[src/rtl/chroni_font_shifter_pkg.sv]
// Shared constants and types for the Chroni font shifter: default widths,
// FIFO entry field layout and the shifter state encoding.
package chroni_font_shifter_pkg;

  localparam int PIX_W_DEF      = 4;
  localparam int FIFO_DEPTH_DEF = 4;

  // Entry layout, LSB first: {last, bg, fg, byte}. The fg/bg/last offsets
  // depend on the colour width, so they are derived by the helpers below.
  localparam int BYTE_LSB = 0;
  localparam int BYTE_W   = 8;
  localparam int FG_LSB   = BYTE_LSB + BYTE_W;

  function automatic int entry_width(input int pix_w);
    return BYTE_W + 2 * pix_w + 1;
  endfunction

  function automatic int bg_lsb(input int pix_w);
    return FG_LSB + pix_w;
  endfunction

  function automatic int last_bit(input int pix_w);
    return FG_LSB + 2 * pix_w;
  endfunction

  typedef enum logic {
    SHIFT_EMPTY  = 1'b0,
    SHIFT_LOADED = 1'b1
  } shift_state_e;

  localparam logic [7:0] UNDERRUN_MAX = 8'hFF;

endpackage

[src/rtl/chroni_font_shifter_if.sv]
// Font entry stream from the glyph decoder into the shifter (valid/ready).
interface chroni_font_shifter_if #(
  parameter int PIX_W = chroni_font_shifter_pkg::PIX_W_DEF
) ();

  logic             in_valid;
  logic             in_ready;
  logic [7:0]       in_font_byte;
  logic [PIX_W-1:0] in_fg;
  logic [PIX_W-1:0] in_bg;
  logic             in_last;

  // Decoder side: offers entries, sees back-pressure.
  modport master (
    output in_valid, in_font_byte, in_fg, in_bg, in_last,
    input  in_ready
  );

  // Shifter side: consumes entries, drives back-pressure.
  modport slave (
    input  in_valid, in_font_byte, in_fg, in_bg, in_last,
    output in_ready
  );

endinterface

[src/rtl/chroni_font_shifter_sync_fifo.sv]
// Small synchronous FIFO with one-bit-extended pointers; full/empty come from
// comparing pointer MSBs, so every slot is usable and wrap is natural.
module chroni_sync_fifo #(
  parameter int WIDTH = 17,
  parameter int DEPTH = 4
) (
  input  logic             clk,
  input  logic             reset,
  input  logic             clear,
  input  logic             push,
  input  logic [WIDTH-1:0] push_data,
  input  logic             pop,
  output logic             full,
  output logic             empty,
  output logic [WIDTH-1:0] head
);

  localparam int AW = $clog2(DEPTH);

  logic [AW:0]      wr_ptr_q, wr_ptr_d;
  logic [AW:0]      rd_ptr_q, rd_ptr_d;
  logic [WIDTH-1:0] mem_q [DEPTH];
  logic             do_push, do_pop;

  assign full  = (wr_ptr_q[AW] != rd_ptr_q[AW]) &&
                 (wr_ptr_q[AW-1:0] == rd_ptr_q[AW-1:0]);
  assign empty = (wr_ptr_q == rd_ptr_q);
  assign head  = mem_q[rd_ptr_q[AW-1:0]];

  // A push into a full FIFO is refused even if a pop happens on the same edge.
  assign do_push = push && !full;
  assign do_pop  = pop && !empty;

  // Pointer next-state: clear wins over traffic.
  always_comb begin
    // NOTE: every signal assigned here gets a default first, so no latch is inferred.
    wr_ptr_d = wr_ptr_q;
    rd_ptr_d = rd_ptr_q;
    if (clear) begin
      wr_ptr_d = '0;
      rd_ptr_d = '0;
    end else begin
      if (do_push) wr_ptr_d = wr_ptr_q + 1'b1;
      if (do_pop)  rd_ptr_d = rd_ptr_q + 1'b1;
    end
  end

  // Pointer registers with synchronous reset.
  always_ff @(posedge clk) begin
    // NOTE: sequential state uses non-blocking assignments so all registers update together.
    if (reset) begin
      wr_ptr_q <= '0;
      rd_ptr_q <= '0;
    end else begin
      wr_ptr_q <= wr_ptr_d;
      rd_ptr_q <= rd_ptr_d;
    end
  end

  // Storage write; contents are only meaningful behind the pointers.
  always_ff @(posedge clk) begin
    // NOTE: the storage array is deliberately not reset; empty/full come from the pointers alone.
    if (do_push && !clear && !reset) begin
      mem_q[wr_ptr_q[AW-1:0]] <= push_data;
    end
  end

endmodule

[src/rtl/chroni_font_shifter.sv]
// Chroni font shifter: buffers glyph-row entries and serialises each byte
// MSB-first into colour-index pixels, one per pixel strobe, showing the border
// colour outside the display window or when starved.
module chroni_font_shifter
  import chroni_font_shifter_pkg::*;
#(
  parameter int FIFO_DEPTH = FIFO_DEPTH_DEF,
  parameter int PIX_W      = PIX_W_DEF
) (
  input  logic                  clk,
  input  logic                  reset,
  input  logic                  flush,
  chroni_font_shifter_if.slave  in_if,
  input  logic                  pix_en,
  input  logic                  active,
  input  logic [PIX_W-1:0]      border_color,
  output logic [PIX_W-1:0]      pix_out,
  output logic                  line_done,
  output logic                  underrun,
  output logic [7:0]            underrun_count
);

  localparam int ENTRY_W  = entry_width(PIX_W);
  localparam int BG_LSB   = bg_lsb(PIX_W);
  localparam int LAST_BIT = last_bit(PIX_W);

  logic [ENTRY_W-1:0] push_data, head;
  logic               fifo_full, fifo_empty;
  logic               push, pop;

  shift_state_e     state_q, state_d;
  logic [7:0]       sr_q, sr_d;
  logic [PIX_W-1:0] fg_q, fg_d;
  logic [PIX_W-1:0] bg_q, bg_d;
  logic             last_q, last_d;
  logic [2:0]       cnt_q, cnt_d;
  logic [PIX_W-1:0] pix_q, pix_d;
  logic             line_done_q, line_done_d;
  logic             underrun_q, underrun_d;
  logic [7:0]       ucnt_q, ucnt_d;
  logic             strobe;
  logic             load;

  assign in_if.in_ready = !fifo_full && !flush && !reset;
  assign push           = in_if.in_valid && in_if.in_ready;
  assign push_data      = {in_if.in_last, in_if.in_bg, in_if.in_fg, in_if.in_font_byte};
  assign strobe         = pix_en && active;

  chroni_sync_fifo #(
    .WIDTH (ENTRY_W),
    .DEPTH (FIFO_DEPTH)
  ) u_fifo (
    .clk       (clk),
    .reset     (reset),
    .clear     (flush),
    .push      (push),
    .push_data (push_data),
    .pop       (pop),
    .full      (fifo_full),
    .empty     (fifo_empty),
    .head      (head)
  );

  // Shifter next-state, pixel selection, pulses and FIFO pop request.
  always_comb begin
    state_d     = state_q;
    sr_d        = sr_q;
    fg_d        = fg_q;
    bg_d        = bg_q;
    last_d      = last_q;
    cnt_d       = cnt_q;
    pix_d       = pix_q;
    line_done_d = 1'b0;
    underrun_d  = 1'b0;
    ucnt_d      = ucnt_q;
    load        = 1'b0;
    pop         = 1'b0;

    if (flush) begin
      state_d = SHIFT_EMPTY;
      cnt_d   = '0;
      pix_d   = border_color;
    end else begin
      case (state_q)
        SHIFT_EMPTY: begin
          if (pix_en) pix_d = border_color;
          if (strobe) begin
            underrun_d = 1'b1;
            if (ucnt_q != UNDERRUN_MAX) ucnt_d = ucnt_q + 8'd1;
          end
          // Loading from the FIFO does not wait for a pixel strobe.
          if (!fifo_empty) load = 1'b1;
        end
        SHIFT_LOADED: begin
          if (strobe) begin
            pix_d = sr_q[7] ? fg_q : bg_q;
            sr_d  = {sr_q[6:0], 1'b0};
            cnt_d = cnt_q + 3'd1;
            if (cnt_q == 3'd7) begin
              line_done_d = last_q;
              // Reload on the same edge as the 8th pixel so glyphs abut seamlessly.
              if (!fifo_empty) load = 1'b1;
              else             state_d = SHIFT_EMPTY;
            end
          end else if (pix_en) begin
            pix_d = border_color;
          end
        end
        default: state_d = SHIFT_EMPTY;
      endcase

      if (load) begin
        pop     = 1'b1;
        state_d = SHIFT_LOADED;
        sr_d    = head[BYTE_LSB +: BYTE_W];
        fg_d    = head[FG_LSB +: PIX_W];
        bg_d    = head[BG_LSB +: PIX_W];
        last_d  = head[LAST_BIT];
        cnt_d   = '0;
      end
    end
  end

  // Shifter state and output registers with synchronous reset.
  always_ff @(posedge clk) begin
    if (reset) begin
      state_q     <= SHIFT_EMPTY;
      sr_q        <= '0;
      fg_q        <= '0;
      bg_q        <= '0;
      last_q      <= 1'b0;
      cnt_q       <= '0;
      pix_q       <= '0;
      line_done_q <= 1'b0;
      underrun_q  <= 1'b0;
      ucnt_q      <= '0;
    end else begin
      state_q     <= state_d;
      sr_q        <= sr_d;
      fg_q        <= fg_d;
      bg_q        <= bg_d;
      last_q      <= last_d;
      cnt_q       <= cnt_d;
      pix_q       <= pix_d;
      line_done_q <= line_done_d;
      underrun_q  <= underrun_d;
      ucnt_q      <= ucnt_d;
    end
  end

  assign pix_out        = pix_q;
  assign line_done      = line_done_q;
  assign underrun       = underrun_q;
  assign underrun_count = ucnt_q;

endmodule
[src/flat_wrapper.sv]
// flat-port wrapper written by rule: the top's interface ports become plain ports
module chroni_font_shifter_flat import chroni_font_shifter_pkg::*;
#(
  parameter int FIFO_DEPTH = FIFO_DEPTH_DEF,
  parameter int PIX_W      = PIX_W_DEF
)
  (clk, reset, flush, pix_en, active, border_color, pix_out, line_done, underrun, underrun_count, in_if_in_valid, in_if_in_font_byte, in_if_in_fg, in_if_in_bg, in_if_in_last, in_if_in_ready);
  chroni_font_shifter_if #(.PIX_W(PIX_W)) in_if_i ();
  input  logic clk;
  input  logic reset;
  input  logic flush;
  input  logic pix_en;
  input  logic active;
  input  logic [PIX_W-1:0] border_color;
  output logic [PIX_W-1:0] pix_out;
  output logic line_done;
  output logic underrun;
  output logic [7:0] underrun_count;
  input wire logic [$bits(in_if_i.in_valid)-1:0] in_if_in_valid;
  input wire logic [$bits(in_if_i.in_font_byte)-1:0] in_if_in_font_byte;
  input wire logic [$bits(in_if_i.in_fg)-1:0] in_if_in_fg;
  input wire logic [$bits(in_if_i.in_bg)-1:0] in_if_in_bg;
  input wire logic [$bits(in_if_i.in_last)-1:0] in_if_in_last;
  output wire logic [$bits(in_if_i.in_ready)-1:0] in_if_in_ready;
  assign in_if_i.in_valid = in_if_in_valid;
  assign in_if_i.in_font_byte = in_if_in_font_byte;
  assign in_if_i.in_fg = in_if_in_fg;
  assign in_if_i.in_bg = in_if_in_bg;
  assign in_if_i.in_last = in_if_in_last;
  assign in_if_in_ready = in_if_i.in_ready;
  chroni_font_shifter #(.FIFO_DEPTH(FIFO_DEPTH), .PIX_W(PIX_W)) u_core (.clk(clk), .reset(reset), .flush(flush), .in_if(in_if_i), .pix_en(pix_en), .active(active), .border_color(border_color), .pix_out(pix_out), .line_done(line_done), .underrun(underrun), .underrun_count(underrun_count));
endmodule
[config.mk]
export PLATFORM = asap7
export DESIGN_NAME = chroni_font_shifter_flat
export DESIGN_NICKNAME = d
export VERILOG_FILES = /design/src/rtl/chroni_font_shifter_pkg.sv /design/src/rtl/chroni_font_shifter_if.sv /design/src/rtl/chroni_font_shifter_sync_fifo.sv /design/src/rtl/chroni_font_shifter.sv /design/src/flat_wrapper.sv
export SDC_FILE = /design/constraint.sdc
export NUM_CORES = 1
export LEC_CHECK = 0
export ABC_AREA = 1
export BUFFER_PORTS_ARGS = -buffer_cell BUFx2_ASAP7_75t_R
export CORE_UTILIZATION = 50
export CORNER = TC
export CTS_CLUSTER_SIZE = 8
export DETAILED_ROUTE_END_ITERATION = 10
export PLACE_DENSITY = 0.65
export SYNTH_ARGS = -nofsm -noshare
export SYNTH_HDL_FRONTEND = slang
export SYNTH_HIERARCHICAL = 1
export SYNTH_MINIMUM_KEEP_SIZE = 0
export SYNTH_SLANG_ARGS = --single-unit
export TNS_END_PERCENT = 5
[constraint.sdc]
# times in ps, capacitances in fF
create_clock -name clk -period 400 [get_ports clk]
set_clock_uncertainty 10 [all_clocks]
set_input_delay 20 -clock clk [delete_from_list [all_inputs] [get_ports clk]]
set_output_delay 20 -clock clk [all_outputs]
set_load 1 [all_outputs]
==> results.txt, run 1 <==
The tools report the number of top-level pins as 42. The synthesis-stage register bit count was 111; the M2 wire length was 721 µm. Dividing total power by cell area gives a power density of 6386 nW/µm². The leading area contributor after synthesis was DFFHQNx1_ASAP7_75t_R.

The cell repeated most along the worst path is NAND2x2_ASAP7_75t_R. The leading register cell type out of synthesis was DFFHQNx1_ASAP7_75t_R. The worst register-to-register path has a setup slack of 30 ps. Detailed routing placed a total of 105 µm of wire on M4. The async set or reset register ratio after synthesis was 0%. Detailed placement ended at an HPWL of 1.243 mm. Net count after synthesis: 812. Cells with a size suffix above 1 make up 23.40% of the layout.

The die covers 263.8 µm². After detailed routing, the total wire length is 1.799 mm. The stage delay of the slowest cell on the critical path is 76 ps, and the largest net degree at the start of global routing is 35. Counting along the longest clock path gives a buffer depth of 2.

The master cell of the clock root buffer is BUFx4_ASAP7_75t_R. For the number of H-tree levels, the log shows 3. The routed layout has 6483 vias. The run gives 963 as the post-layout instance count excluding filler cells.

The startpoint type of the worst setup path is a flop. For the placer congestion estimate, the log shows 0.5498. Setup repair after global routing left no endpoint under its margin. The total of max-cap violations is 0. The tools report the number of max-slew violations in the final report as 0. The distinct cell type count after synthesis was 34. The logs give 1053 for the count of filler cells inserted in the layout and 70 ps for the latest clock arrival within the worst-skew pair. The post-route fraction of the period consumed by the critical path is 92.56%, and the number of endpoints failing setup at the final stage is 0. For this run, the post-layout net count is 882.

The count of nets left with antenna violations once routing finished came out at 0. In this run the worst hold path is classified as primary input to flop. The effective utilization at floorplan is 50.86%.

The run gives 889 as the cell total after placement. Summing the sequential cell areas from Yosys gives 31.91% of the chip area. In this run the cell area measured after placement is 103.3 µm². VDD sags by at most 1.945 mV. In this run the worst path has a maximum fanout of 17.

Achievable clock frequency: 2.701 GHz. With fillers left out, the area of the finished cells amounts to 109.8 µm². The wire length per cell after detailed routing was 1.868 µm; the M3 wire length was 937 µm. The wire length of the first global-routing pass was 2.966 mm; the final routed DRC violation total was 0.

Initial detailed-routing violation count: 43. Post-CTS repair changed the size of 0 cells. Critical path class: flop to flop. The run gives 94.34 nW as the standby leakage power. Buffers inserted during clock tree synthesis total 9. For the relative max-transition margin, the log shows 44.56%. Global routing used 8.695% of the available tracks across all layers. For this run, the number of Yosys warnings is 34. The first TritonRoute pass finished after 3 iterations. INVx1_ASAP7_75t_R is the most common cell in the netlist.

The post-CTS setup repair buffer count is 0, and the number of placement rows is 52. For this run the aggregate overflow at the end of global routing stands at 0. Dividing the detail-routed via count by the number of cells gives 6.732. The number of diodes is 0, and the final critical delay including setup and external delays is 370.2 ps.

The worst setup path is captured at a flop. The tools report the data arrival time of the worst path as 426 ps. Relative to the synthesized area, the layout overhead comes to 8.295%. The critical path goes through XNOR2x1, NAND2x2, NOR2x1, INVx1, AND3x1, INVx1, AOI21x1, NAND2x2, OAI21x1, NAND2x2. The tools report the post-synthesis instance total as 785. STA puts the critical path data required time at 456 ps. The number of global-route vias before repair came out at 6253. The total power is 701.4 µW. The width of the chip was 16.24 µm. The floorplan step set the die height to 16.24 µm. The count of input and output buffers came out at 41. The top cell type's share of synthesized area was 31.91%. The post-synthesis area per instance is 0.1292 µm², and the post-route setup TNS is 0 ps. The total area inside the core boundary comes to 199.4 µm². The slew at the pin closest to its max-slew limit was 177.4 ps.

Clock-pin slew on the worst setup and hold paths: 35 ps. In the synthesized netlist, the cells that appear most often are INVx1_ASAP7_75t_R (120), DFFHQNx1_ASAP7_75t_R (111), OAI21x1_ASAP7_75t_R (109). The run gives 101.4 µm² as the combined area of all synthesized cells. The critical path's slowest cell was DFFHQNx1_ASAP7_75t_R. After detailed routing, no signal wire sits above M5. Yosys attributes the largest share of cell area to DFFHQNx1_ASAP7_75t_R (32%), OAI21x1_ASAP7_75t_R (13%), NAND3x1_ASAP7_75t_R (11%), NAND2x1_ASAP7_75t_R (8.5%), AO21x1_ASAP7_75t_R (6.1%).

The tools report the clock sink count as 111. The final hold violation count was 0. TritonCTS built the clock tree.

The flow ran to the end, and the final reports show no timing, DRC or antenna violations.
-- critical path, delay by kind of cell, from the launching register on --
kind,cells,cell delay (ps)
AOI/OAI and AO/OA,2,81
DFF,1,76
buffers and inverters,2,26
and+or+nand+nor,5,137
xor gates and xnor gates,1,34
-- timing repair --
item	4_1_cts	5_1_grt
endpoints found under the hold margin	94	0
hold buffers	59	0
setup endpoints to repair	0	0
-- logic make-up (layout without fill, tap and decap cells) --
| family | count (synthesis) | after routing | synth area share, % |
|---|---|---|---|
| buf+inv | 189 | 263 | 11.83 |
| xor+xnor | 11 | 11 | 1.797 |
| compound gates | 225 | 225 | 24.04 |
| simple gates | 249 | 249 | 30.42 |
| flops | 111 | 111 | 31.91 |
-- metrics by stage --
step	hold slack (ps)	worst slack [ps]	util, %
floorplan	14.86	16.42	-
global placement	34.80	42.19	51.81
detailed placement	34.49	35.76	51.81
CTS	1.727	30.51	55.08
global route	1.058	18.72	55.08
finish	3.932	29.75	55.08
-- power breakdown --
part	switching (mW)	internal, mW
Sequential	0.00883	0.351
Combinational	0.0737	0.0539
Clock	0.111	0.102
Total	0.194	0.507
-- cells in the final DEF (no fill, tap or decap), types with 3 or more instances in the layout --
cell | Yosys | routed
NAND3x2_ASAP7_75t_R | 10 | 10
NAND2x2_ASAP7_75t_R | 23 | 23
AND3x1_ASAP7_75t_R | 4 | 4
OR3x1_ASAP7_75t_R | 4 | 4
BUFx2_ASAP7_75t_R | 43 | 100
XOR2x2_ASAP7_75t_R | 6 | 6
INVx3_ASAP7_75t_R | 2 | 3
NOR2x2_ASAP7_75t_R | 5 | 5
AND2x2_ASAP7_75t_R | 6 | 6
BUFx6f_ASAP7_75t_R | 9 | 5
BUFx4_ASAP7_75t_R | 2 | 9
INVx2_ASAP7_75t_R | 3 | 3
BUFx3_ASAP7_75t_R | 3 | 17
OAI21x1_ASAP7_75t_R | 109 | 109
NAND2x1_ASAP7_75t_R | 99 | 99
NOR3x1_ASAP7_75t_R | 4 | 4
DFFHQNx1_ASAP7_75t_R | 111 | 111
OAI22x1_ASAP7_75t_R | 5 | 5
INVx1_ASAP7_75t_R | 120 | 120
NOR2x1_ASAP7_75t_R | 23 | 23
OA21x2_ASAP7_75t_R | 6 | 6
NAND3x1_ASAP7_75t_R | 68 | 68
AO21x1_ASAP7_75t_R | 71 | 71
AOI21x1_ASAP7_75t_R | 31 | 31
-- area by class of cell --
class / instances / area (µm²) / area share, %
Clock buffer: 13 / 2.027 / 1.845
Clock inverter: 2 / 0.1895 / 0.1726
Inverter: 126 / 5.657 / 5.151
Multi-Input combinational cell: 485 / 57.05 / 51.94
Sequential cell: 111 / 32.37 / 29.47
Tap cell: 104 / 3.033 / 2.761
Timing Repair Buffer: 122 / 9.506 / 8.655
-- metal layers --
metal	vias to the layer above	global-route usage [%]
M6	0	0
M2	3595	19.66
M7	-	0
M4	29	1.554
M3	238	18.54
M1	2621	-
M5	0	2.172
-- final timing paths --
kind	from	to	depth (start not counted)
worst max register to register	u_core/u_fifo/rd_ptr_q[0]	u_core/u_fifo/mem_q[2][1]	10
worst max-delay path	u_core/u_fifo/rd_ptr_q[0]	u_core/u_fifo/mem_q[2][1]	10
worst min-delay path	in_if_in_font_byte[5]	u_core/u_fifo/mem_q[0][5]	5
worst min register to register	u_core/underrun_count[7]	u_core/underrun_count[7]	1
-- sequential cells by signal, indices dropped and copies added (netlist names), named ones only --
register	count
u_core/sr_q	8
u_core/last_q	1
u_core/line_done	1
u_core/underrun_count	8
u_core/u_fifo/mem_q	68
u_core/u_fifo/rd_ptr_q	3
u_core/u_fifo/wr_ptr_q	3
u_core/underrun	1
u_core/bg_q	4
u_core/cnt_q	3
u_core/fg_q	4
u_core/pix_out	4
u_core/state_q	1
Note: power is estimated with default switching activity, not from simulation.
==> run 2, diff against run 1 <==
--- a/config.mk
+++ b/config.mk
@@ -7,6 +7,8 @@
 export LEC_CHECK = 0
 export ABC_AREA = 1
 export BUFFER_PORTS_ARGS = -buffer_cell BUFx2_ASAP7_75t_R
+export CAP_MARGIN = 0
+export CORE_MARGIN = 2
 export CORE_UTILIZATION = 50
 export CORNER = TC
 export CTS_CLUSTER_SIZE = 8
==> results.txt, run 2 (same netlist as run 1, synthesis figures left out) <==
The cell area reported after detailed placement was 103.3 µm². The stage delay of the slowest cell on the critical path is 74 ps. For this run, the share of the core covered by cells in the final layout is 55.25%. The share of total power dissipated in combinational logic is 18.2%. The start of the worst register-to-register path was u_core/u_fifo/rd_ptr_q[1]. In this run the tool buffered the top-level ports with 41 buffer cells.

The run gives 1.297 mm as the HPWL reported at the end of detailed placement. The path category of the worst min-delay check was primary input to flop. Setup repair after global routing left no endpoint under its margin. For this design the top-level I/O count stands at 42.

The logs give 0.5515 for the placer congestion estimate and 3 for the number of H-tree levels. Tracing the worst setup path back leads to its startpoint at u_core/u_fifo/rd_ptr_q[1]. The worst register-to-register path has a setup slack of 6 ps. The first global-routing pass estimated 3.052 mm of wire.

The latest clock arrival within the worst-skew pair is 69 ps. The tools report the kind of end point of the critical path as a flop. The run gives 109.7 µm² as the cell area after layout.

Data arrives at the worst endpoint at 438 ps. The instance count on the critical path works out to 10. For this design the total switching power over the nets is 193.8 µW. Global routing consumed, over all layers together, 6.884% of the routing resources. The tree is rooted in a BUFx4_ASAP7_75t_R.

Critical path class: flop to flop. The first detailed-routing pass ran for 2 iterations. The tool flagged a number of max-cap violations equal to 0. The number of flip-flops in the largest register is 68, and the effective utilization at floorplan is 51.06%. TritonCTS built the clock tree. After the last flow step, the layout net total stands at 880.

After the first detailed-routing iteration, the DRC count stood at 106. The library cell used most frequently in the layout, excluding fill and tap cells, is INVx1_ASAP7_75t_R. The tools report the endpoint of the worst-slack reg-to-reg timing path as u_core/u_fifo/mem_q[2][13].

Maximum clock path buffer count: 2. The logs give 1.926 mV for the worst vdd rail ir drop and 94.57 nW for the standby leakage power. The filler cells instantiated in the layout total 1061. Clock-pin slew was measured on the worst setup and hold paths at 32 ps. On the critical path the largest part of the delay comes from simple AND/OR/NAND/NOR gates. The number of global-route vias before repair was 6104; the internal power summed over all cells was 502.7 µW.

The number of buffers and inverters on the critical path is 2, and the number of placement rows is 52. The run finished with clean final reports. The top cell types in the final layout, fill and taps aside, are INVx1_ASAP7_75t_R (120), DFFHQNx1_ASAP7_75t_R (110), OAI21x1_ASAP7_75t_R (109), NAND2x1_ASAP7_75t_R (99), BUFx2_ASAP7_75t_R (96). The routed via count came out at 6381.

In this run the tightest slew margin relative to its limit is 39.32%. For the final hold slack, the log shows 3.555 ps. The post-route fraction of the period consumed by the critical path is 98.58%, and the clock sink count is 111. After routing, the total negative slack on setup checks comes to 0 ps. For this block, the routed nets add up to 1.883 mm of wire. The share of cells above drive strength 1 was 23.43%; the layout overhead on the synthesized area was 8.210%. For this run, design rule violations remaining after detail routing come to 0. The remaining global-route overflow came out at 0.

The critical path required time is 444 ps, and the wire length per cell after detailed routing is 1.957 µm. Number of endpoints failing setup at the final stage: 0. Counting I/O delays and the setup requirement, the final critical path takes 394.3 ps. Count of nets left with antenna violations after detail routing: 0. Final hold violation count: 0. The end of the critical path was u_core/u_fifo/mem_q[2][13].

The logs give 332.8 µm² for the overall die area and 2.536 GHz for the achievable clock frequency. The slew at the pin closest to its max-slew limit came out at 194.2 ps. In this run, CTS created clock tree buffers numbering 9. The region available for standard cell placement spans 198.6 µm².

The switching part of the total came out at 27.82%. The via-per-instance ratio is 6.633, and the power density over cell area is 6347 nW/µm². The worst register-to-register path has a depth of 10. In this run the vertical extent of the chip is 18.24 µm. The number of max-slew violations in the final report came out at 0. The top fanout value on the critical path is 45. Entering global routing, the biggest net connects 46 pins.

Sequential cells burn 51.7% of the power. Traced cell by cell, the critical path runs through XNOR2x1, NAND2x2, NOR2x1, INVx1, AND3x1, OAI21x1, NOR2x2, BUFx10, NAND3x1, NAND2x1. The width of the chip was 18.24 µm. The number of diodes is 0.

The clock network accounts for 30.1% of the total power. The worst setup path is launched from a flop. The critical path's slowest cell is DFFHQNx2_ASAP7_75t_R.
## run 2: cell count changes in the layout (fill, tap and decap cells not counted), sizes merged
cell | previous run | this run
BUF | 135 | 134
## run 2: how the worst min path moves through the flow
stage,cells past startpoint,to,slack (ps),startpoint
after floorplan,2,u_core/pix_out[0],15,border_color[0]
after global placement,3,u_core/pix_out[1],35,border_color[1]
after detailed placement,3,u_core/pix_out[1],35,border_color[1]
after CTS,5,u_core/pix_out[3],0.4,pix_en
after global routing,5,u_core/u_fifo/mem_q[3][5],1,in_if_in_font_byte[5]
final,5,u_core/pix_out[3],4,pix_en
## run 2: area by class of cell
class,instances,area [µm²],area share (%)
Sequential cell,111,32.38,29.51
Timing Repair Buffer,120,9.448,8.609
Inverter,126,5.657,5.155
Clock buffer,14,1.997,1.820
Clock inverter,2,0.1750,0.1594
Tap cell,104,3.033,2.763
Multi-Input combinational cell,485,57.05,51.99
## run 2: per-layer routing
metal  vias to the layer above  wire length (µm)  track usage (%)
M1                        2619                 -                -
M2                        3504               804            16.12
M3                         223               936            14.17
M4                          35               108            1.496
M5                           0                34            1.432
M6                           0                 0                0
M7                           -                 0                0
## run 2: power groups by stage
| stage | sequential, mW | combinational (mW) | clock [mW] |
|---|---|---|---|
| after floorplan | 0.373 | 0.106 | 0 |
| after global placement | 0.375 | 0.118 | 0 |
| after detailed placement | 0.375 | 0.119 | 0 |
| after CTS | 0.360 | 0.128 | 0.213 |
| after global routing | 0.361 | 0.133 | 0.222 |
| final | 0.360 | 0.127 | 0.209 |
## run 2: repair_timing
action / in CTS / in global routing
resized for setup: 0 / 1
endpoints found under the setup margin: 0 / 4
hold buffers: 54 / 1
setup buffers: 0 / 3
endpoints found under the hold margin: 94 / 2
## run 2: worst min-delay path, delay by kind of cell
kind                   cells  cell delay [ps]
AOI/OAI and AO/OA          2               22
buffers and inverters      3               57
## run 2: metrics by stage
stage / setup slack, ps / cells / total power, mW
2_1_floorplan: 16.42 / 785 / 0.4798
3_3_place_gp: 34.70 / 888 / 0.4924
3_5_place_dp: 26.33 / 888 / 0.4937
4_1_cts: 23.64 / 958 / 0.7007
5_1_grt: 3.826 / 962 / 0.7166
6_report: 5.662 / 962 / 0.6965
